The PDK used here is IHP SG13G2 with a modified .lib file: the timing, capacitance and power values were changed, while the .lef, .gds and wire RC files are unchanged. All results below are for the modified .lib, and differ from what the original PDK gives.

## src/rtl/jtpopeye_pkg.sv

```systemverilog
`default_nettype none
// ==================================================================
// jtpopeye_pkg: object scanner / line-buffer shared definitions
// rev 1.0
// ==================================================================
package jtpopeye_pkg;

  typedef enum logic [2:0] {
    IDLE = 3'd0,
    YRD  = 3'd1,
    YCHK = 3'd2,
    ARD  = 3'd3,
    WR   = 3'd4,
    ENDM = 3'd5
  } objscan_state_t;

  // Y value marking an unused table entry
  localparam logic [7:0] OBJ_OFF = 8'hFF;

  localparam int BD_VALID = 31;
  localparam int BD_B3    = 24;
  localparam int BD_B2    = 16;
  localparam int BD_B1    = 8;
  localparam int BD_YOFF  = 0;

  typedef struct packed {
    logic       valid;
    logic [6:0] b3;
    logic [7:0] b2;
    logic [7:0] b1;
    logic [7:0] yoff;
  } objbuf_t;

endpackage
`default_nettype wire

```

## src/rtl/jtpopeye_objscan_cmp.sv

```systemverilog
`default_nettype none
// ==================================================================
// jtpopeye_objscan_cmp: line offset and in-range test for one entry
// rev 1.0
// ==================================================================
module jtpopeye_objscan_cmp #(
  parameter int OBJH = 16
) (
  input  logic [7:0] v,
  input  logic [7:0] y,
  output logic [7:0] yoff,
  output logic       hit
);
  import jtpopeye_pkg::*;

  localparam logic [8:0] OBJH9 = 9'(OBJH);

  // modulo-256 so objects straddling the bottom wrap to line 0
  assign yoff = v + 8'd1 - y;
  assign hit  = (y != OBJ_OFF) && ({1'b0, yoff} < OBJH9);

endmodule
`default_nettype wire

```

## src/rtl/jtpopeye_objscan.sv

```systemverilog
`default_nettype none
// ==================================================================
// jtpopeye_objscan: scans the 64-entry object table for line V+1
// rev 1.0
// ==================================================================
module jtpopeye_objscan #(
  parameter int OBJH   = 16,
  parameter int MAXOBJ = 32
) (
  input  logic        clk,
  input  logic        rst,
  input  logic        pxl_cen,
  input  logic        line_start,
  input  logic [7:0]  V,
  output logic [7:0]  obj_addr,
  input  logic [7:0]  obj_dout,
  output logic        buf_we,
  output logic [5:0]  buf_addr,
  output logic [31:0] buf_data,
  output logic        busy,
  output logic        ovf
);
  import jtpopeye_pkg::*;

  localparam logic [5:0] SLOT_MAX = 6'(MAXOBJ);

  objscan_state_t state, state_nxt;
  logic [5:0] entry, entry_nxt;
  logic [5:0] slot, slot_nxt;
  logic [1:0] bsel, bsel_nxt;
  logic [7:0] b1, b1_nxt;
  logic [7:0] b2, b2_nxt;
  logic [6:0] b3, b3_nxt;
  logic [7:0] yoff_r, yoff_nxt;
  logic [7:0] addr_nxt;
  logic       we, we_nxt;
  logic [5:0] baddr_nxt;
  objbuf_t    bdata, bdata_nxt;
  logic       busy_nxt, ovf_nxt;

  logic [7:0] yoff;
  logic       hit;

  jtpopeye_objscan_cmp #(.OBJH(OBJH)) u_cmp (
    .v    (V),
    .y    (obj_dout),
    .yoff (yoff),
    .hit  (hit)
  );

  // strobe only ever visible during an enabled cycle
  assign buf_we   = we & pxl_cen;
  assign buf_data = bdata;

  always_ff @(posedge clk or posedge rst) begin
    if (rst) begin
      state <= IDLE;
    end else if (pxl_cen) begin
      state <= state_nxt;
    end
  end

  always_ff @(posedge clk or posedge rst) begin
    if (rst) begin
      entry    <= '0;
      slot     <= '0;
      bsel     <= '0;
      b1       <= '0;
      b2       <= '0;
      b3       <= '0;
      yoff_r   <= '0;
      obj_addr <= '0;
      we       <= 1'b0;
      buf_addr <= '0;
      bdata    <= '0;
      busy     <= 1'b0;
      ovf      <= 1'b0;
    end else if (pxl_cen) begin
      entry    <= entry_nxt;
      slot     <= slot_nxt;
      bsel     <= bsel_nxt;
      b1       <= b1_nxt;
      b2       <= b2_nxt;
      b3       <= b3_nxt;
      yoff_r   <= yoff_nxt;
      obj_addr <= addr_nxt;
      we       <= we_nxt;
      buf_addr <= baddr_nxt;
      bdata    <= bdata_nxt;
      busy     <= busy_nxt;
      ovf      <= ovf_nxt;
    end
  end

  always_comb begin
    state_nxt = state;
    entry_nxt = entry;
    slot_nxt  = slot;
    bsel_nxt  = bsel;
    b1_nxt    = b1;
    b2_nxt    = b2;
    b3_nxt    = b3;
    yoff_nxt  = yoff_r;
    addr_nxt  = obj_addr;
    we_nxt    = 1'b0;
    baddr_nxt = buf_addr;
    bdata_nxt = bdata;
    busy_nxt  = busy;
    ovf_nxt   = ovf;

    // a new line start always wins, discarding any scan in flight
    if (line_start) begin
      state_nxt = YRD;
      entry_nxt = '0;
      slot_nxt  = '0;
      ovf_nxt   = 1'b0;
      busy_nxt  = 1'b1;
    end else begin
      unique case (state)
        IDLE: ;
        YRD: begin
          addr_nxt  = {entry, 2'd0};
          state_nxt = YCHK;
        end
        YCHK: begin
          if (hit && slot < SLOT_MAX) begin
            yoff_nxt  = yoff;
            addr_nxt  = {entry, 2'd1};
            bsel_nxt  = 2'd1;
            state_nxt = ARD;
          end else begin
            if (hit) ovf_nxt = 1'b1;
            if (entry == 6'd63) begin
              state_nxt = ENDM;
            end else begin
              entry_nxt = entry + 6'd1;
              state_nxt = YRD;
            end
          end
        end
        ARD: begin
          unique case (bsel)
            2'd1: begin
              b1_nxt   = obj_dout;
              addr_nxt = {entry, 2'd2};
              bsel_nxt = 2'd2;
            end
            2'd2: begin
              b2_nxt   = obj_dout;
              addr_nxt = {entry, 2'd3};
              bsel_nxt = 2'd3;
            end
            default: begin
              b3_nxt    = obj_dout[6:0];
              state_nxt = WR;
            end
          endcase
        end
        WR: begin
          we_nxt          = 1'b1;
          baddr_nxt       = slot;
          bdata_nxt.valid = 1'b1;
          bdata_nxt.b3    = b3;
          bdata_nxt.b2    = b2;
          bdata_nxt.b1    = b1;
          bdata_nxt.yoff  = yoff_r;
          slot_nxt        = slot + 6'd1;
          if (entry == 6'd63) begin
            state_nxt = ENDM;
          end else begin
            entry_nxt = entry + 6'd1;
            state_nxt = YRD;
          end
        end
        ENDM: begin
          if (slot < SLOT_MAX) begin
            we_nxt    = 1'b1;
            baddr_nxt = slot;
            bdata_nxt = '0;
          end
          busy_nxt  = 1'b0;
          state_nxt = IDLE;
        end
        default: state_nxt = IDLE;
      endcase
    end
  end

endmodule
`default_nettype wire

```

## config.mk

```make
export PLATFORM = ihp-sg13g2
export DESIGN_NAME = jtpopeye_objscan
export DESIGN_NICKNAME = d
export VERILOG_FILES = /design/src/rtl/jtpopeye_pkg.sv /design/src/rtl/jtpopeye_objscan_cmp.sv /design/src/rtl/jtpopeye_objscan.sv
export SDC_FILE = /design/constraint.sdc
export NUM_CORES = 1
export LEC_CHECK = 0
export BUFFER_PORTS_ARGS = -buffer_cell sg13g2_buf_2
export CORE_ASPECT_RATIO = 1.25
export CORE_MARGIN = 30
export CORE_UTILIZATION = 41
export DETAILED_ROUTE_END_ITERATION = 7
export GPL_TIMING_DRIVEN = 0
export LIB_FILES = /design/modified/sg13g2_stdcell_typ_1p20V_25C.lib
export MAX_ROUTING_LAYER = Metal4
export PLACE_DENSITY = 0.65
export SLEW_MARGIN = 40
export SYNTH_ARGS = -nofsm -noshare
export SYNTH_HDL_FRONTEND = slang
export SYNTH_SLANG_ARGS = --single-unit
```

## constraint.sdc

```tcl
create_clock -name clk -period 2.7 [get_ports clk]
set_input_delay 0.54 -clock clk [delete_from_list [all_inputs] [get_ports clk]]
set_output_delay 0.54 -clock clk [all_outputs]
set_load 0.005 [all_outputs]
```

## ihp-sg13g2_excerpts/config.mk

```make
# Some lines of ihp-sg13g2/config.mk
# A value set with ?= is a default, which the design's own settings replace.
export DONT_USE_CELLS += \
sg13g2_lgcp_1 \
sg13g2_sighold \
sg13g2_slgcp_1 \
sg13g2_dfrbp_2
export MIN_ROUTING_LAYER    ?= Metal2
export MAX_ROUTING_LAYER    ?= Metal5
```

## ihp-sg13g2_excerpts/tech.lef

```lef
# Some lines of ihp-sg13g2/lef/sg13g2_tech.lef
LAYER Metal1
  TYPE ROUTING ;
  DIRECTION HORIZONTAL ;
  PITCH 0.42 ;
  WIDTH 0.16 ;
END Metal1
LAYER Metal2
  TYPE ROUTING ;
  DIRECTION VERTICAL ;
  PITCH 0.48 ;
  WIDTH 0.20 ;
END Metal2
LAYER Metal3
  TYPE ROUTING ;
  DIRECTION HORIZONTAL ;
  PITCH 0.42 ;
  WIDTH 0.20 ;
END Metal3
LAYER Metal4
  TYPE ROUTING ;
  DIRECTION VERTICAL ;
  PITCH 0.48 ;
  WIDTH 0.20 ;
END Metal4
LAYER Metal5
  TYPE ROUTING ;
  DIRECTION HORIZONTAL ;
  PITCH 0.42 ;
  WIDTH 0.20 ;
END Metal5
# Some lines of ihp-sg13g2/lef/sg13g2_stdcell.lef
SITE CoreSite
  CLASS CORE ;
  SIZE 0.48 BY 3.78 ;
END CoreSite
```

## ihp-sg13g2_excerpts/setRC.tcl

```tcl
# Some lines of ihp-sg13g2/setRC.tcl
# kohm/um and pF/um, for estimates until the routed wires are extracted.
set_layer_rc -layer Metal2 -resistance 2.53519E-03 -capacitance 1.69121E-04
set_layer_rc -layer Metal3 -resistance 1.54329E-03 -capacitance 1.82832E-04
set_layer_rc -layer Metal4 -resistance 6.31424E-04 -capacitance 1.66454E-04
set_layer_rc -layer Metal5 -resistance 6.84051E-04 -capacitance 8.57431E-05
set_wire_rc -signal -resistance 2.07259E-03 -capacitance 1.73072E-04
set_wire_rc -clock -resistance 2.48603E-03 -capacitance 1.44812E-04
```

## ihp-sg13g2_excerpts/modified/cells.lib

```liberty
/* modified .lib (not the original values) */
/* Excerpt of the modified library that the flow read. It holds, for a selection of cell families,
   the type with the most instances after synthesis of the first run. It also covers part of the
   worst setup path after layout of the first run. Some of that path's arcs have their delay table,
   with only the index points near the path's slews and loads. Where several tables fit an arc's
   edges, the slowest sets its delay; tables that set no delay on this path are left out. The other
   tables are samples, cut to their first index points. Everything else is left out. */
/* /design/modified/sg13g2_stdcell_typ_1p20V_25C.lib (modified) */
library (sg13g2_stdcell_typ_1p20V_25C) {
  delay_model : table_lookup;
  capacitive_load_unit (1,pf);
  leakage_power_unit : "1pW";
  time_unit : "1ns";
  voltage_unit : "1V";
  nom_voltage : 1.2;
  power_lut_template (POWER_7x7ds1) {
    variable_1 : input_transition_time;
    variable_2 : total_output_net_capacitance;
  }
  lu_table_template (TIMING_DELAY_7x7ds1) {
    variable_1 : input_net_transition;
    variable_2 : total_output_net_capacitance;
  }
  power_lut_template (passive_POWER_7x1ds1) {
    variable_1 : input_transition_time;
  }
  cell (sg13g2_a221oi_1) {
    area : 14.5152;
    pin (Y) {
      direction : "output";
      function : "!((A1*A2)+(B1*B2)+C1)";
      max_capacitance : 0.3;
      timing () {
        related_pin : "A2";
        timing_sense : negative_unate;
        timing_type : combinational;
        when : "(A1 * B1 * !B2 * !C1)";
        cell_rise (TIMING_DELAY_7x7ds1) {
          index_1 ("0.0186, 0.0966, 0.174, 0.3294");
          index_2 ("0.001, 0.0234");
          values ( \
            "0.107945, 0.289634", \
            "0.135488, 0.318321", \
            "0.154199, 0.339632", \
            "0.182207, 0.37814" \
          );
        }
      }
    }
    pin (A1) {
      direction : "input";
      capacitance : 0.00361919;
    }
    pin (A2) {
      direction : "input";
      capacitance : 0.00366301;
    }
    pin (B1) {
      direction : "input";
      capacitance : 0.00356793;
    }
    pin (B2) {
      direction : "input";
      capacitance : 0.00368512;
    }
    pin (C1) {
      direction : "input";
      capacitance : 0.0034842;
    }
  }
  cell (sg13g2_a22oi_1) {
    area : 10.8486;
    cell_leakage_power : 126.367;
    pin (Y) {
      direction : "output";
      function : "!((A1*A2)+(B1*B2))";
      max_capacitance : 0.3;
      internal_power () {
        related_pin : "B2";
        rise_power (POWER_7x7ds1) {
          index_1 ("0.0186, 0.0966, 0.174");
          index_2 ("0.001, 0.0234, 0.039");
          values ( \
            "0.00481702, 0.00527188, 0.00524992", \
            "0.00432408, 0.00485096, 0.00496343", \
            "0.00442163, 0.00481483, 0.00479894" \
          );
        }
      }
    }
    pin (A1) {
      direction : "input";
      capacitance : 0.0037864;
    }
    pin (A2) {
      direction : "input";
      capacitance : 0.00377674;
    }
    pin (B1) {
      direction : "input";
      capacitance : 0.0037062;
    }
    pin (B2) {
      direction : "input";
      capacitance : 0.00367878;
    }
  }
  cell (sg13g2_and2_1) {
    area : 9.072;
    cell_leakage_power : 122.473;
    pin (X) {
      direction : "output";
      function : "(A*B)";
      max_capacitance : 0.3;
      timing () {
        related_pin : "A";
        timing_sense : positive_unate;
        timing_type : combinational;
        cell_rise (TIMING_DELAY_7x7ds1) {
          index_1 ("0.0186, 0.0966, 0.174");
          index_2 ("0.001, 0.0234");
          values ( \
            "0.0636456, 0.129679", \
            "0.0945477, 0.161515", \
            "0.114827, 0.182587" \
          );
        }
      }
    }
    pin (A) {
      direction : "input";
      capacitance : 0.00368671;
    }
    pin (B) {
      direction : "input";
      capacitance : 0.00367737;
    }
  }
  cell (sg13g2_buf_1) {
    area : 7.2576;
    cell_leakage_power : 80.5314;
    pin (X) {
      direction : "output";
      function : "A";
      max_capacitance : 0.3;
    }
    pin (A) {
      direction : "input";
      capacitance : 0.00237656;
    }
  }
  cell (sg13g2_buf_2) {
    area : 9.072;
    pin (X) {
      direction : "output";
      function : "A";
      max_capacitance : 0.6;
      timing () {
        related_pin : "A";
        timing_sense : positive_unate;
        timing_type : combinational;
        cell_rise (TIMING_DELAY_7x7ds1) {
          index_1 ("0.0186, 0.0966");
          index_2 ("0.001, 0.0468");
          values ( \
            "0.0414905, 0.0933895", \
            "0.0691962, 0.121895" \
          );
        }
      }
    }
    pin (A) {
      direction : "input";
      capacitance : 0.00275022;
    }
  }
  cell (sg13g2_dfrbpq_1) {
    area : 48.9888;
    cell_leakage_power : 469.675;
    pin (Q) {
      direction : "output";
      function : "IQ";
      max_capacitance : 0.3;
      timing () {
        related_pin : "CLK";
        timing_sense : non_unate;
        timing_type : rising_edge;
        cell_rise (TIMING_DELAY_7x7ds1) {
          index_1 ("0.0186, 0.0966");
          index_2 ("0.001, 0.0234, 0.039");
          values ( \
            "0.0859716, 0.121856, 0.14568", \
            "0.106636, 0.142836, 0.166724" \
          );
        }
      }
    }
    pin (CLK) {
      direction : "input";
      capacitance : 0.00354519;
      internal_power () {
        rise_power (passive_POWER_7x1ds1) {
          index_1 ("0.0186, 0.0966, 0.174");
          values ( \
            "0.0212099, 0.0204682, 0.0205188" \
          );
        }
      }
    }
    pin (D) {
      direction : "input";
      capacitance : 0.00181711;
    }
    pin (RESET_B) {
      direction : "input";
      capacitance : 0.00651092;
    }
    ff (IQ,IQN) {
      clear : "RESET_B'";
      clocked_on : "CLK";
      next_state : "D";
    }
  }
  cell (sg13g2_inv_1) {
    area : 5.4432;
    cell_leakage_power : 49.7725;
    pin (Y) {
      direction : "output";
      function : "!(A)";
      max_capacitance : 0.3;
      timing () {
        related_pin : "A";
        timing_sense : negative_unate;
        timing_type : combinational;
        cell_rise (TIMING_DELAY_7x7ds1) {
          index_1 ("0.0186, 0.0966, 0.174");
          index_2 ("0.001, 0.0234");
          values ( \
            "0.0178913, 0.0738603", \
            "0.0346551, 0.11082", \
            "0.0430296, 0.140096" \
          );
        }
      }
    }
    pin (A) {
      direction : "input";
      capacitance : 0.00346961;
    }
  }
  cell (sg13g2_mux2_1) {
    area : 18.144;
    cell_leakage_power : 253.729;
    pin (X) {
      direction : "output";
      function : "(!S*A0)+(S*A1)";
      max_capacitance : 0.3;
      timing () {
        related_pin : "S";
        timing_sense : negative_unate;
        timing_type : combinational;
        when : "(A0 * !A1)";
        cell_fall (TIMING_DELAY_7x7ds1) {
          index_1 ("0.0966, 0.174");
          index_2 ("0.001, 0.0234, 0.039");
          values ( \
            "0.142753, 0.197538, 0.227624", \
            "0.160411, 0.215097, 0.245307" \
          );
        }
      }
      internal_power () {
        related_pin : "S";
        rise_power (POWER_7x7ds1) {
          index_1 ("0.0186, 0.0966, 0.174");
          index_2 ("0.001, 0.0234, 0.039");
          values ( \
            "0.00998445, 0.0104031, 0.0104334", \
            "0.00988397, 0.0102814, 0.0103456", \
            "0.00984965, 0.0101692, 0.010237" \
          );
        }
      }
    }
    pin (A0) {
      direction : "input";
      capacitance : 0.00325324;
    }
    pin (A1) {
      direction : "input";
      capacitance : 0.00337499;
    }
    pin (S) {
      direction : "input";
      capacitance : 0.00590886;
    }
  }
  cell (sg13g2_nand2_1) {
    area : 7.2576;
    cell_leakage_power : 51.1847;
    pin (Y) {
      direction : "output";
      function : "!(A*B)";
      max_capacitance : 0.3;
    }
    pin (A) {
      direction : "input";
      capacitance : 0.0032611;
    }
    pin (B) {
      direction : "input";
      capacitance : 0.00336528;
    }
  }
  cell (sg13g2_nand3_1) {
    area : 9.072;
    pin (Y) {
      direction : "output";
      function : "!(A*B*C)";
      max_capacitance : 0.3;
      timing () {
        related_pin : "B";
        timing_sense : negative_unate;
        timing_type : combinational;
        cell_fall (TIMING_DELAY_7x7ds1) {
          index_1 ("0.0966, 0.174");
          index_2 ("0.0234, 0.039");
          values ( \
            "0.1383, 0.196252", \
            "0.157859, 0.216822" \
          );
        }
      }
    }
    pin (A) {
      direction : "input";
      capacitance : 0.00325414;
    }
    pin (B) {
      direction : "input";
      capacitance : 0.00340072;
    }
    pin (C) {
      direction : "input";
      capacitance : 0.00336646;
    }
  }
  cell (sg13g2_nor2_1) {
    area : 7.2576;
    cell_leakage_power : 94.5328;
    pin (Y) {
      direction : "output";
      function : "!(A+B)";
      max_capacitance : 0.3;
    }
    pin (A) {
      direction : "input";
      capacitance : 0.00374004;
    }
    pin (B) {
      direction : "input";
      capacitance : 0.00359044;
    }
  }
  cell (sg13g2_nor2_2) {
    area : 10.8864;
    pin (Y) {
      direction : "output";
      function : "!(A+B)";
      max_capacitance : 0.3;
      timing () {
        related_pin : "B";
        timing_sense : negative_unate;
        timing_type : combinational;
        cell_rise (TIMING_DELAY_7x7ds1) {
          index_1 ("0.0186, 0.0966, 0.174");
          index_2 ("0.039, 0.0648");
          values ( \
            "0.0884347, 0.134054", \
            "0.109754, 0.155693", \
            "0.129579, 0.176783" \
          );
        }
      }
    }
    pin (A) {
      direction : "input";
      capacitance : 0.00713808;
    }
    pin (B) {
      direction : "input";
      capacitance : 0.00689331;
    }
  }
  cell (sg13g2_o21ai_1) {
    area : 9.072;
    cell_leakage_power : 70.9184;
    pin (Y) {
      direction : "output";
      function : "!((A1+A2)*B1)";
      max_capacitance : 0.3;
      timing () {
        related_pin : "A2";
        timing_sense : negative_unate;
        timing_type : combinational;
        cell_fall (TIMING_DELAY_7x7ds1) {
          index_1 ("0.174, 0.3294");
          index_2 ("0.001, 0.0234");
          values ( \
            "0.0745186, 0.195675", \
            "0.0893988, 0.241767" \
          );
        }
      }
    }
    pin (A1) {
      direction : "input";
      capacitance : 0.0034727;
    }
    pin (A2) {
      direction : "input";
      capacitance : 0.00344082;
    }
    pin (B1) {
      direction : "input";
      capacitance : 0.00330592;
    }
  }
  cell (sg13g2_or2_1) {
    area : 9.072;
    cell_leakage_power : 109.15;
    pin (X) {
      direction : "output";
      function : "(A+B)";
      max_capacitance : 0.3;
    }
    pin (A) {
      direction : "input";
      capacitance : 0.00298719;
    }
    pin (B) {
      direction : "input";
      capacitance : 0.00277952;
    }
  }
  cell (sg13g2_or3_2) {
    area : 14.5152;
    pin (X) {
      direction : "output";
      function : "(A+B+C)";
      max_capacitance : 0.6;
      timing () {
        related_pin : "A";
        timing_sense : positive_unate;
        timing_type : combinational;
        cell_rise (TIMING_DELAY_7x7ds1) {
          index_1 ("0.0186, 0.0966, 0.174, 0.3294");
          index_2 ("0.001, 0.0468");
          values ( \
            "0.0454259, 0.0903569", \
            "0.0721294, 0.117491", \
            "0.0912615, 0.137861", \
            "0.119538, 0.168956" \
          );
        }
      }
    }
    pin (A) {
      direction : "input";
      capacitance : 0.00312868;
    }
    pin (B) {
      direction : "input";
      capacitance : 0.00305106;
    }
    pin (C) {
      direction : "input";
      capacitance : 0.00290002;
    }
  }
  cell (sg13g2_xnor2_1) {
    area : 14.5152;
    cell_leakage_power : 167.5;
    pin (Y) {
      direction : "output";
      function : "!(A^B)";
      max_capacitance : 0.3;
      timing () {
        related_pin : "A";
        timing_sense : non_unate;
        timing_type : combinational;
        cell_rise (TIMING_DELAY_7x7ds1) {
          index_1 ("0.0186, 0.0966");
          index_2 ("0.001, 0.0234, 0.039");
          values ( \
            "0.041341, 0.141675, 0.210024", \
            "0.0622727, 0.166123, 0.234748" \
          );
        }
      }
    }
    pin (A) {
      direction : "input";
      capacitance : 0.00545314;
    }
    pin (B) {
      direction : "input";
      capacitance : 0.00493566;
    }
  }
}
```

The following results are with the modified .lib, not the original.
The excerpt's cells in the synthesized netlist of the first run:

Cells by type
* dfrbpq_1: number 97, total area 4751.9 um^2
* inv_1: number 46, total area 250.4 um^2
* mux2_1: number 36, total area 653.2 um^2
* a22oi_1: number 33, total area 358.0 um^2
* nor2_1: number 33, total area 239.5 um^2
* o21ai_1: number 29, total area 263.1 um^2
* nand2_1: number 20, total area 145.2 um^2
* buf_1: number 17, total area 123.4 um^2
* nand3_1: number 10, total area 90.7 um^2
* xnor2_1: number 9, total area 130.6 um^2
* and2_1: number 7, total area 63.5 um^2
* a221oi_1: number 6, total area 87.1 um^2
* buf_2: number 5, total area 45.4 um^2
* or2_1: number 4, total area 36.3 um^2
* nor2_2: number 2, total area 21.8 um^2
* or3_2: number 1, total area 14.5 um^2
* other types (20): number 115, total area 1340.8 um^2
* total: number 470, total area 8615.3 um^2

Cell delays on the worst setup path of the routed design of the first run:

Extracted parasitics: loads include the wires, and delays are computed at the effective capacitance, not at the whole load.

* path kind: in2reg
* input arrival: 0.5400 ns

Arcs
* buf_2: pins A -> X, transitions rise -> rise, wire delay to the input 0.0001 ns, slew at the input 0.0002 ns, load capacitance 0.0162 pF, arc delay 0.0520 ns
* nor2b_2: pins B_N -> Y, transitions rise -> rise, wire delay to the input 0.0002 ns, slew at the input 0.0315 ns, load capacitance 0.0104 pF, arc delay 0.0686 ns
* buf_8: pins A -> X, transitions rise -> rise, wire delay to the input 0.0001 ns, slew at the input 0.0361 ns, load capacitance 0.0096 pF, arc delay 0.0501 ns
* buf_1: pins A -> X, transitions rise -> rise, wire delay to the input 0.0001 ns, slew at the input 0.0142 ns, load capacitance 0.0429 pF, arc delay 0.1240 ns
* nand3_1: pins B -> Y, transitions rise -> fall, wire delay to the input 0.0002 ns, slew at the input 0.1328 ns, load capacitance 0.0235 pF, arc delay 0.1478 ns
* a221oi_1: pins A2 -> Y, transitions fall -> rise, wire delay to the input 0.0003 ns, slew at the input 0.1327 ns, load capacitance 0.0124 pF, arc delay 0.2374 ns
* o21ai_1: pins A2 -> Y, transitions rise -> fall, wire delay to the input 0.0001 ns, slew at the input 0.1961 ns, load capacitance 0.0060 pF, arc delay 0.1044 ns
* a221oi_1: pins A2 -> Y, transitions fall -> rise, wire delay to the input 0.0001 ns, slew at the input 0.0712 ns, load capacitance 0.0062 pF, arc delay 0.1688 ns
* or3_2: pins A -> X, transitions rise -> rise, wire delay to the input 0.0001 ns, slew at the input 0.1304 ns, load capacitance 0.0099 pF, arc delay 0.0894 ns
* buf_8: pins A -> X, transitions rise -> rise, wire delay to the input 0.0001 ns, slew at the input 0.0231 ns, load capacitance 0.0301 pF, arc delay 0.0513 ns
* nor2_2: pins A -> Y, transitions rise -> fall, wire delay to the input 0.0002 ns, slew at the input 0.0206 ns, load capacitance 0.0165 pF, arc delay 0.0264 ns
* nor2_2: pins B -> Y, transitions fall -> rise, wire delay to the input 0.0000 ns, slew at the input 0.0225 ns, load capacitance 0.0543 pF, arc delay 0.1156 ns
* mux2_1: pins S -> X, transitions rise -> fall, wire delay to the input 0.0018 ns, slew at the input 0.1435 ns, load capacitance 0.0045 pF, arc delay 0.1621 ns

* arrival time: 1.9413 ns
* data required time: 2.8464 ns
* path slack: 0.9050 ns

The following results are with the modified .lib, not the original.
==> results of run 1 <==
final cells by class:
cell class	count	area, um^2
flip-flops and latches	97	4752
inverters	46	250.4
clock buffers	32	967.1
plain buffers	32	381.0
multi-input cells	295	3233
repair buffers	91	767.5
fillers	1172	10150
power groups by stage:
stage	Clock [mW]	Combinational, mW	Sequential (mW)
2_1_floorplan	0	0.419	4.51
3_3_place_gp	0	0.558	4.54
3_5_place_dp	0	0.583	4.53
4_1_cts	2.23	0.588	4.50
5_1_grt	2.29	0.630	4.52
6_report	2.21	0.580	4.50
cells in the final DEF, fill, tap and decap left out, drive strengths merged, types with 9 or more instances in the layout:
master / count
nor3: 17
inv: 46
nand3: 10
nor2b: 11
nor2: 35
xnor2: 9
a21oi: 20
nand4: 11
dfrbpq: 97
mux2: 40
buf: 155
nand2b: 18
a22oi: 33
nand2: 20
o21ai: 29
final timing paths:
check	startpoint	end	slack (ps)	cells after the start
worst min-delay path	yoff_r[7]$_DFFE_PP0P_	yoff_r[7]$_DFFE_PP0P_	150	1
worst max register to register	bsel[0]$_DFFE_PP0P_	yoff_r[3]$_DFFE_PP0P_	1470	10
max in group asynchronous	rst	obj_addr[5]$_DFFE_PP0P_	1590	6
worst max-delay path	V[0]	obj_addr[2]$_DFFE_PP0P_	910	13
worst min register to register	yoff_r[7]$_DFFE_PP0P_	yoff_r[7]$_DFFE_PP0P_	150	1
min in group asynchronous	rst	buf_data[22]$_DFFE_PP0P_	590	3
sequential cells by signal, summed over array words and instances, names as in the netlist:
signal	flops
obj_addr	8
entry	6
b3	7
bsel	2
b1	8
ovf	1
state	3
buf_data	32
busy	1
we	1
buf_addr	6
b2	8
slot	6
yoff_r	8
critical path, stage by stage:
cell,delay [ps]
buf_2,50
nor2b_2,70
buf_8,50
buf_1,120
nand3_1,150
a221oi_1,240
o21ai_1,100
a221oi_1,170
or3_2,90
buf_8,50
nor2_2,30
nor2_2,120
mux2_1,160
per-stage QoR:
step / std cells / setup WS, ps / area (um^2)
floorplan: 470 / 337.6 / 8617
global placement: 529 / -230.5 / 9152
detailed placement: 561 / 692.4 / 9384
CTS: 593 / 920.5 / 10350
global route: 593 / 823.1 / 10350
finish: 593 / 905.0 / 10350
layer usage:
| metal | wire (um) | share of wire, % | GRT usage (%) |
|---|---|---|---|
| Metal4 | 538 | 3.0 | 0.1282 |
| Metal3 | 8204 | 46 | 9.438 |
| Metal5 | 0 | 0 | - |
| Metal2 | 8944 | 51 | 13.99 |
cell families after synthesis:
| kind of cell | synth area share, % |
|---|---|
| buffers and inverters | 7.329 |
| AND/OR/NAND/NOR | 15.90 |
| XOR/XNOR | 2.190 |
| flip-flops | 55.16 |
| AO/OA/AOI/OAI | 10.92 |
| multiplexers | 8.508 |
==> impl_results.md, run 1 <==
* Root Driver: buf_8
* Largest net degree at the start of global routing at 17
* CTS tree: done
* Wire per inst at 29.83 um
* Worst-Margin Slew at 324.8 ps
* Via density at 6.297
* Core area at 0.02050 mm^2
* CP startpoint kind: input pin
* Synthesis-to-layout area growth at 20.13%
* Drt total wl at 17690 um
* Internal power at 6.439 mW
* Fmax at 0.5571 GHz
* Commonest cells in the netlist: dfrbpq_1 (97), inv_1 (46), mux2_1 (36), a22oi_1 (33), nor2_1 (33)
* Vias in the first global route at 3935
* Resize count post-CTS at 0
* DRT antenna net count at 0
* CTS hold repair buffers at 0
* Skew final at 7.546 ps
* Yosys reg bits at 97
* DRC violations left at 0
* Final min period at 1795 ps
* Worst-path clk slew at 20 ps
* Top-area cell type share of the netlist area at 55.16%
* Net switching power at 0.8509 mW
* Req. time, crit path at 2850 ps
* P per Cell Area at 704.3 mW/mm^2
* CTS HTree Levels at 4
* Routed via count at 3734
* Seq pwr share at 61.7%
* Leakage power at 590.2 nW
* Longest Clk Path Bufs at 2
* Sw Share at 11.67%
* Fin util at 50.50%
* Routability congestion estimate at 0.6445
* CTS Sinks at 97
* Num CTS Buffers at 17
* Warning count from the yosys run at 1
* Largest area contributor in the netlist: dfrbpq_1
* Max-fanout violation count at 1
* Synth cell types at 36
* Count of final hold-check violations at 0
* Tapcells at 0
* Nets at 600
* Synthesized area at 0.008617 mm^2
* Pre-Repair DR Iteration Count at 4
* Die W at 189.7 um
* Top-count cell post-synth: dfrbpq_1
* Setup Buffers After CTS at 0
* Full die area at 0.04212 mm^2
* RSZ-0062 raised after global routing: no
* Arrival time at the worst endpoint at 1940 ps
* Mean area per synthesized cell at 18.33 um^2
* VDD IR max at 6520 uV
* Worst-path fanout max at 8
* Overflow after GRT at 0
* Crit Path Class: in2reg
* Iteration-0 DRC Markers at 171
* Hold Slack at 152.7 ps
* Worst min-delay path category: reg2reg
* Slew Viols, Final at 0
* MaxCap Viol Count at 0
* Leading cell types by total area after synthesis: dfrbpq_1 (55%), mux2_1 (7.6%), a22oi_1 (4.2%), o21ai_1 (3.1%), inv_1 (2.9%)
* Sequential area share after synthesis at 55.16%
* Final antenna diode count at 0
* Initial antenna violation count at 0
* Clock Latency Late Sink at 220 ps
* Slew HR at 87.05%
* Power, Total at 7.290 mW
* Clock power frac at 30.3%
* DP HPWL at 13540 um
* Outcome: complete, but fails checks
* Chip height at 222.1 um
* Setup violators final at 0
* Port Buffers at 59
* First-pass GRT wire length at 27310 um
* Failing checks: max-fanout violations
* GR Util All Layers at 7.998%
* Share of layout cells above drive strength 1 at 20.40%
* Final total negative setup slack at 0 ps
* I/O Pins at 69
* Commonest register cell after synthesis: dfrbpq_1
* Logic pwr share at 8.0%
* Crit share post-route at 66.48%
* Syn Nets at 490
* Post-Syn Instances at 470
* Initial Utilization at 42.03%
* CP endpoint kind: register
* Row Count at 42
Power figures use the tool's default switching activity.
==> run 2, diff against run 1 <==
- PLACE_DENSITY: 0.65 -> 0.68
- clock period: 2.7 -> 1.6 ns (I/O delays scaled with it)
The following results are with the modified .lib, not the original.
==> run 2 against run 1 <==
The run still ends with max-fanout violations unresolved. Design area is 0.61% higher. Clock-buffer cell count did not move. Highest routed layer unchanged. First-iteration DRC count rose by 38%. Setup slack got worse by 860 ps. Largest power group unchanged. Flip-flop and latch count is the same. Non-clock buffer count rose by 5. Final cell count up 0.84%. Routed wire length is 0.90% higher. Clock power is 69% higher. Via count is 4.0% higher. Critical path depth up 2.
==> impl_results.md, run 2 (synthesis results as in run 1) <==
* CTS Sinks at 97
* Final antenna diode count at 0
* Cells on Worst Hold Path at 1
* Row Count at 42
* Metal2 WL at 9049 um
* Flip-flop count of the largest register after layout at 32
* Nets at 605
* Hold_sp: yoff_r[5]$_DFFE_PP0P_
* Non-Filler Instances at 598
* Failing checks: max-fanout violations
* VDD IR max at 12310 uV
* Critical R2R Capture: yoff_r[3]$_DFFE_PP0P_
* Crit Path Class: in2reg
* Worst-path fanout max at 8
* Via density at 6.495
* Worst min-delay path category: reg2reg
* RR Startpoint: bsel[0]$_DFFE_PP0P_
* GR Util All Layers at 8.144%
* Root Driver: buf_8
* Iteration-0 DRC Markers at 236
* Final total negative setup slack at 0 ps
* Placed Instances at 562
* WL Metal4 at 814 um
* Commonest non-fill, non-tap cells in the layout: dfrbpq_1 (97), buf_2 (66), buf_1 (51)
* Drt total wl at 17850 um
* Fin util at 50.81%
* I/O Pins at 69
* First-pass GRT wire length at 27710 um
* Slew HR at 86.37%
* Wire per inst at 29.84 um
* Outcome: complete, but fails checks
* Clock power frac at 30.2%
* Worst Hold End: yoff_r[5]$_DFFE_PP0P_
* Slew Viols, Final at 0
* Initial antenna violation count at 0
* Full die area at 0.04212 mm^2
* Max-fanout violation count at 1
* Overflow after GRT at 0
* R2R cell count at 10
* Num CTS Buffers at 17
* Die W at 189.7 um
* Skew final at 3.360 ps
* DRC violations left at 0
* CTS tree: done
* MaxCap Viol Count at 0
* Most common cell after layout, fill and taps aside: dfrbpq_1
* Logic pwr share at 8.2%
* Count of final hold-check violations at 0
* Routed via count at 3884
* Initial Utilization at 42.03%
* Chip height at 222.1 um
* Sw Share at 11.70%
* CTS HTree Levels at 4
* Post-placement cell area at 0.009393 mm^2
* Filler Cell Count at 1147
* Hold Slack at 153.8 ps
* Port Buffers at 59
* Area of the multi-input gates at 0.003239 mm^2
* Longest Clk Path Bufs at 2
* Clock Latency Late Sink at 210 ps
* Tapcells at 0
* Fmax at 0.6448 GHz
* Design Area, Final at 0.01041 mm^2
* Storage element area at 0.004752 mm^2
* Crit share post-route at 96.92%
* Vias in the first global route at 3881
* Share of layout cells above drive strength 1 at 21.07%
* Setup violators final at 0
* CP endpoint kind: register
* Leakage power at 587.2 nW
* Routability congestion estimate at 0.6426
* Seq pwr share at 61.6%
* Final min period at 1551 ps
* Worst-Margin Slew at 341.7 ps
* Core area at 0.02050 mm^2
* Worst-path clk slew at 20 ps
* Metal3 routed WL at 7983 um
* Reg-to-reg setup timing slack at 300 ps
* Pre-Repair DR Iteration Count at 4
* Synthesis-to-layout area growth at 20.87%
* Largest net degree at the start of global routing at 17
* DP HPWL at 13740 um
* Net switching power at 1.441 mW
* CP startpoint kind: input pin
* Arrival time at the worst endpoint at 1700 ps
* Req. time, crit path at 1750 ps
* P per Cell Area at 1183 mW/mm^2
* DRT antenna net count at 0
* Internal power at 10.88 mW
-- run 2: cell count changes in the layout (fill, tap and decap cells not counted) --
cell / previous run / this run
buf_1: 49 / 51
buf_2: 64 / 66
a21oi_1: 20 / 19
a21oi_2: 0 / 1
buf_8: 5 / 6
inv_1: 46 / 45
inv_2: 0 / 1
-- run 2: layout make-up --
| class | instances | share of cell area (%) |
|---|---|---|
| Buffer | 32 | 3.659 |
| Clock buffer | 32 | 9.286 |
| Inverter | 46 | 2.422 |
| Multi-Input combinational cell | 295 | 31.10 |
| Sequential cell | 97 | 45.63 |
| Timing Repair Buffer | 96 | 7.909 |
-- run 2: how the worst max path moves through the flow --
| stage | slack (ps) | cells past startpoint | startpoint | endpoint |
|---|---|---|---|---|
| after detailed placement | -200 | 14 | V[0] | yoff_r[3]$_DFFE_PP0P_ |
| after global routing | -3 | 15 | V[0] | entry[2]$_DFFE_PP0P_ |
| after CTS | 30 | 14 | V[0] | yoff_r[1]$_DFFE_PP0P_ |
| after global placement | -70 | 12 | obj_dout[3] | yoff_r[3]$_DFFE_PP0P_ |
| after floorplan | 150 | 13 | obj_dout[0] | yoff_r[3]$_DFFE_PP0P_ |
| final | 50 | 15 | V[0] | yoff_r[3]$_DFFE_PP0P_ |
-- run 2: power by group through the flow --
stage | logic, mW | clock network, mW | registers [mW]
after floorplan | 0.707 | 0 | 7.59
after global placement | 0.947 | 0 | 7.63
after detailed placement | 0.995 | 0 | 7.63
after CTS | 1.00 | 3.76 | 7.59
after global routing | 1.09 | 3.85 | 7.63
final | 1.00 | 3.73 | 7.59
-- run 2: repair_timing --
| item | 4_1_cts | 5_1_grt |
|---|---|---|
| setup buffers | 0 | 4 |
| hold buffers | 0 | 0 |
| gates resized for setup | 0 | 1 |
| setup endpoints to repair | 0 | 12 |
-- run 2: critical path, cell delays in order --
cell	delay [ps]
buf_2	50
nor2b_2	70
buf_8	50
buf_1	130
nand3_1	130
a221oi_1	160
buf_2	90
or2_2	50
a221oi_1	60
or3_2	130
buf_8	60
nor2_2	50
and2_1	110
buf_4	100
mux2_1	140
-- run 2: layer usage --
metal | global-route usage (%) | vias up | share of wire [%]
Metal1 | - | 1934 | -
Metal2 | 15.11 | 1825 | 51
Metal4 | 0.2030 | 0 | 4.6
Metal5 | - | - | 0
Metal3 | 8.891 | 125 | 45
-- run 2: metrics by stage --
step / total power [mW] / setup slack [ps]
floorplan: 8.299 / 145.2
CTS: 12.36 / 28.26
detailed placement: 8.629 / -196.3
finish: 12.32 / 49.21
global placement: 8.580 / -74.33
global route: 12.57 / -3.015
==> run 3, diff against run 2 <==
- BUFFER_PORTS_ARGS: -buffer_cell sg13g2_buf_2 -> not set
- DONT_BUFFER_PORTS: not set -> 1
- PLACE_DENSITY: 0.68 -> 0.64
The following results are with the modified .lib, not the original.
==> run 3 against run 2 <==
The flow still finishes with violations (max-fanout violations). Largest cell class unchanged. First-iteration DRC count down 8.9%. Setup slack better by 20 ps. Via count down 7.3%. Sequential share of layout area up 2.8 points. Design area down 5.7%. Final cell count down 11%. Clock-buffer cell count unchanged. Total power down 1.2%. Sequential power about the same. Global-route usage down 0.21 points. Maximum frequency up 1.3%. Non-clock buffer count down 64.
==> impl_results.md, run 3 (synthesis results as in run 1) <==
* Worst Hold End: yoff_r[4]$_DFFE_PP0P_
* CTS HTree Levels at 4
* Failing checks: max-fanout violations
* RSZ-0062 raised after global routing: no
* Skew final at 8.858 ps
* Full die area at 0.04212 mm^2
* WL Metal4 at 627 um
* Flip-flop count of the largest register after layout at 32
* Most common cell after layout, fill and taps aside: dfrbpq_1
* Overflow after GRT at 0
* I/O Pins at 69
* Port Buffers at 0
* DRC violations left at 0
* Hold Slack at 153.2 ps
* Pre-Repair DR Iteration Count at 4
* Chip height at 222.1 um
* Iteration-0 DRC Markers at 215
* Leakage power at 614.4 nW
* Net switching power at 1.399 mW
* Fin worst setup slack at 69.10 ps
* Hold_sp: yoff_r[4]$_DFFE_PP0P_
* DRT antenna net count at 0
* GR Util All Layers at 7.937%
* Wire per inst at 32.86 um
* Initial Utilization at 42.03%
* Vias in the first global route at 3689
* Worst setup path start: obj_dout[0]
* Crit Path Class: in2reg
* Die W at 189.7 um
* Sw Share at 11.49%
* MaxCap Viol Count at 0
* Resize count post-CTS at 0
* Tapcells at 0
* CTS Sinks at 97
* Longest Clk Path Bufs at 2
* Metal2 WL at 9090 um
* Internal power at 10.77 mW
* Row Count at 42
* Crit share post-route at 95.68%
* VDD IR max at 12300 uV
* Routability congestion estimate at 0.6422
* CTS tree: done
* DP HPWL at 13470 um
* Worst-Margin Slew at 333.8 ps
* Commonest non-fill, non-tap cells in the layout: dfrbpq_1 (97), buf_1 (48), inv_1 (45)
* RR Startpoint: bsel[0]$_DFFE_PP0P_
* Count of final hold-check violations at 0
* Largest net degree at the start of global routing at 17
* Reg-to-reg setup timing slack at 340 ps
* DP Worst Slack at -159.5 ps
* First-pass GRT wire length at 26810 um
* Outcome: complete, but fails checks
* Routed via count at 3602
* Via density at 6.745
* Max-fanout violation count at 1
* Nets at 541
* Drt total wl at 17550 um
* Fmax at 0.6532 GHz
* P per Cell Area at 1240 mW/mm^2
* Num CTS Buffers at 17
* Final antenna diode count at 0
* Critical R2R Capture: yoff_r[2]$_DFFE_PP0P_
* Cells on Worst Hold Path at 1
* Initial antenna violation count at 0
* Core area at 0.02050 mm^2
* Worst-path fanout max at 8
* Synthesis-to-layout area growth at 13.96%
* Final min period at 1531 ps
* Seq pwr share at 62.6%
* Arrival time at the worst endpoint at 1680 ps
* Root Driver: buf_8
* Worst min-delay path category: reg2reg
* Clock power frac at 30.5%
* Clock Latency Late Sink at 220 ps
* Share of layout cells above drive strength 1 at 11.99%
* Worst-path clk slew at 20 ps
* CP endpoint kind: register
* Setup violators final at 0
* Req. time, crit path at 1750 ps
* Filler Cell Count at 1181
* Slew Viols, Final at 0
* Metal3 routed WL at 7826 um
* Logic pwr share at 6.9%
* CP startpoint kind: input pin
* R2R cell count at 10
* Slew HR at 86.69%
[run 3: cell types whose count changed in the layout (fill, tap and decap cells not counted), sizes merged]
cell,change
buf,-64
[run 3: worst max-delay path: stages]
cell and delay, ps:
buf_16 50, nor2b_2 40, buf_8 50, buf_1 120, nand3_1 130, a221oi_1 240
or2_2 90, a221oi_1 70, or3_2 130, buf_8 60, nor2_2 50, and2_1 100
buf_4 100, mux2_1 140
[run 3: worst max path at each step]
stage	end	slack, ps	depth (start not counted)
2_1_floorplan	yoff_r[3]$_DFFE_PP0P_	150	13
3_3_place_gp	yoff_r[0]$_DFFE_PP0P_	-50	11
3_5_place_dp	yoff_r[2]$_DFFE_PP0P_	-160	13
4_1_cts	yoff_r[2]$_DFFE_PP0P_	80	13
5_1_grt	entry[1]$_DFFE_PP0P_	8	14
6_report	yoff_r[2]$_DFFE_PP0P_	70	14
[run 3: area by class of cell]
| type | count | area [um^2] | area share [%] |
|---|---|---|---|
| sequential | 97 | 4752 | 48.39 |
| timing repair buffer | 32 | 234.1 | 2.384 |
| multi-input combinational | 295 | 3233 | 32.93 |
| buffer | 32 | 381.0 | 3.880 |
| inverter | 46 | 252.2 | 2.568 |
| clock buffer | 32 | 967.1 | 9.848 |
[run 3: repair_timing]
action                     CTS  global route
setup buffers                0             1
setup endpoints to repair    0             8
hold buffers                 0             0
[run 3: power groups by stage]
stage,logic [mW],registers (mW),clock network (mW)
floorplan,0.707,7.59,0
global placement,0.782,7.68,0
detailed placement,0.833,7.68,0
CTS,0.838,7.64,3.74
global route,0.905,7.67,3.83
finish,0.840,7.62,3.71
[run 3: through the flow]
step	cells	area (um^2)	setup TNS [ps]	util [%]	total power, mW
global placement	470	8618	-192.6	42.04	8.458
floorplan	470	8618	0	-	8.299
detailed placement	501	8843	-2125	43.14	8.509
global route	534	9820	0	47.90	12.40
CTS	533	9810	0	47.86	12.22
finish	534	9820	0	47.90	12.17
[run 3: per-layer routing]
metal	up-vias	GRT usage [%]	part of all wire (%)
Metal5	-	-	0
Metal3	115	8.858	45
Metal4	0	0.1175	3.6
Metal2	1667	14.55	52
Metal1	1820	-	-
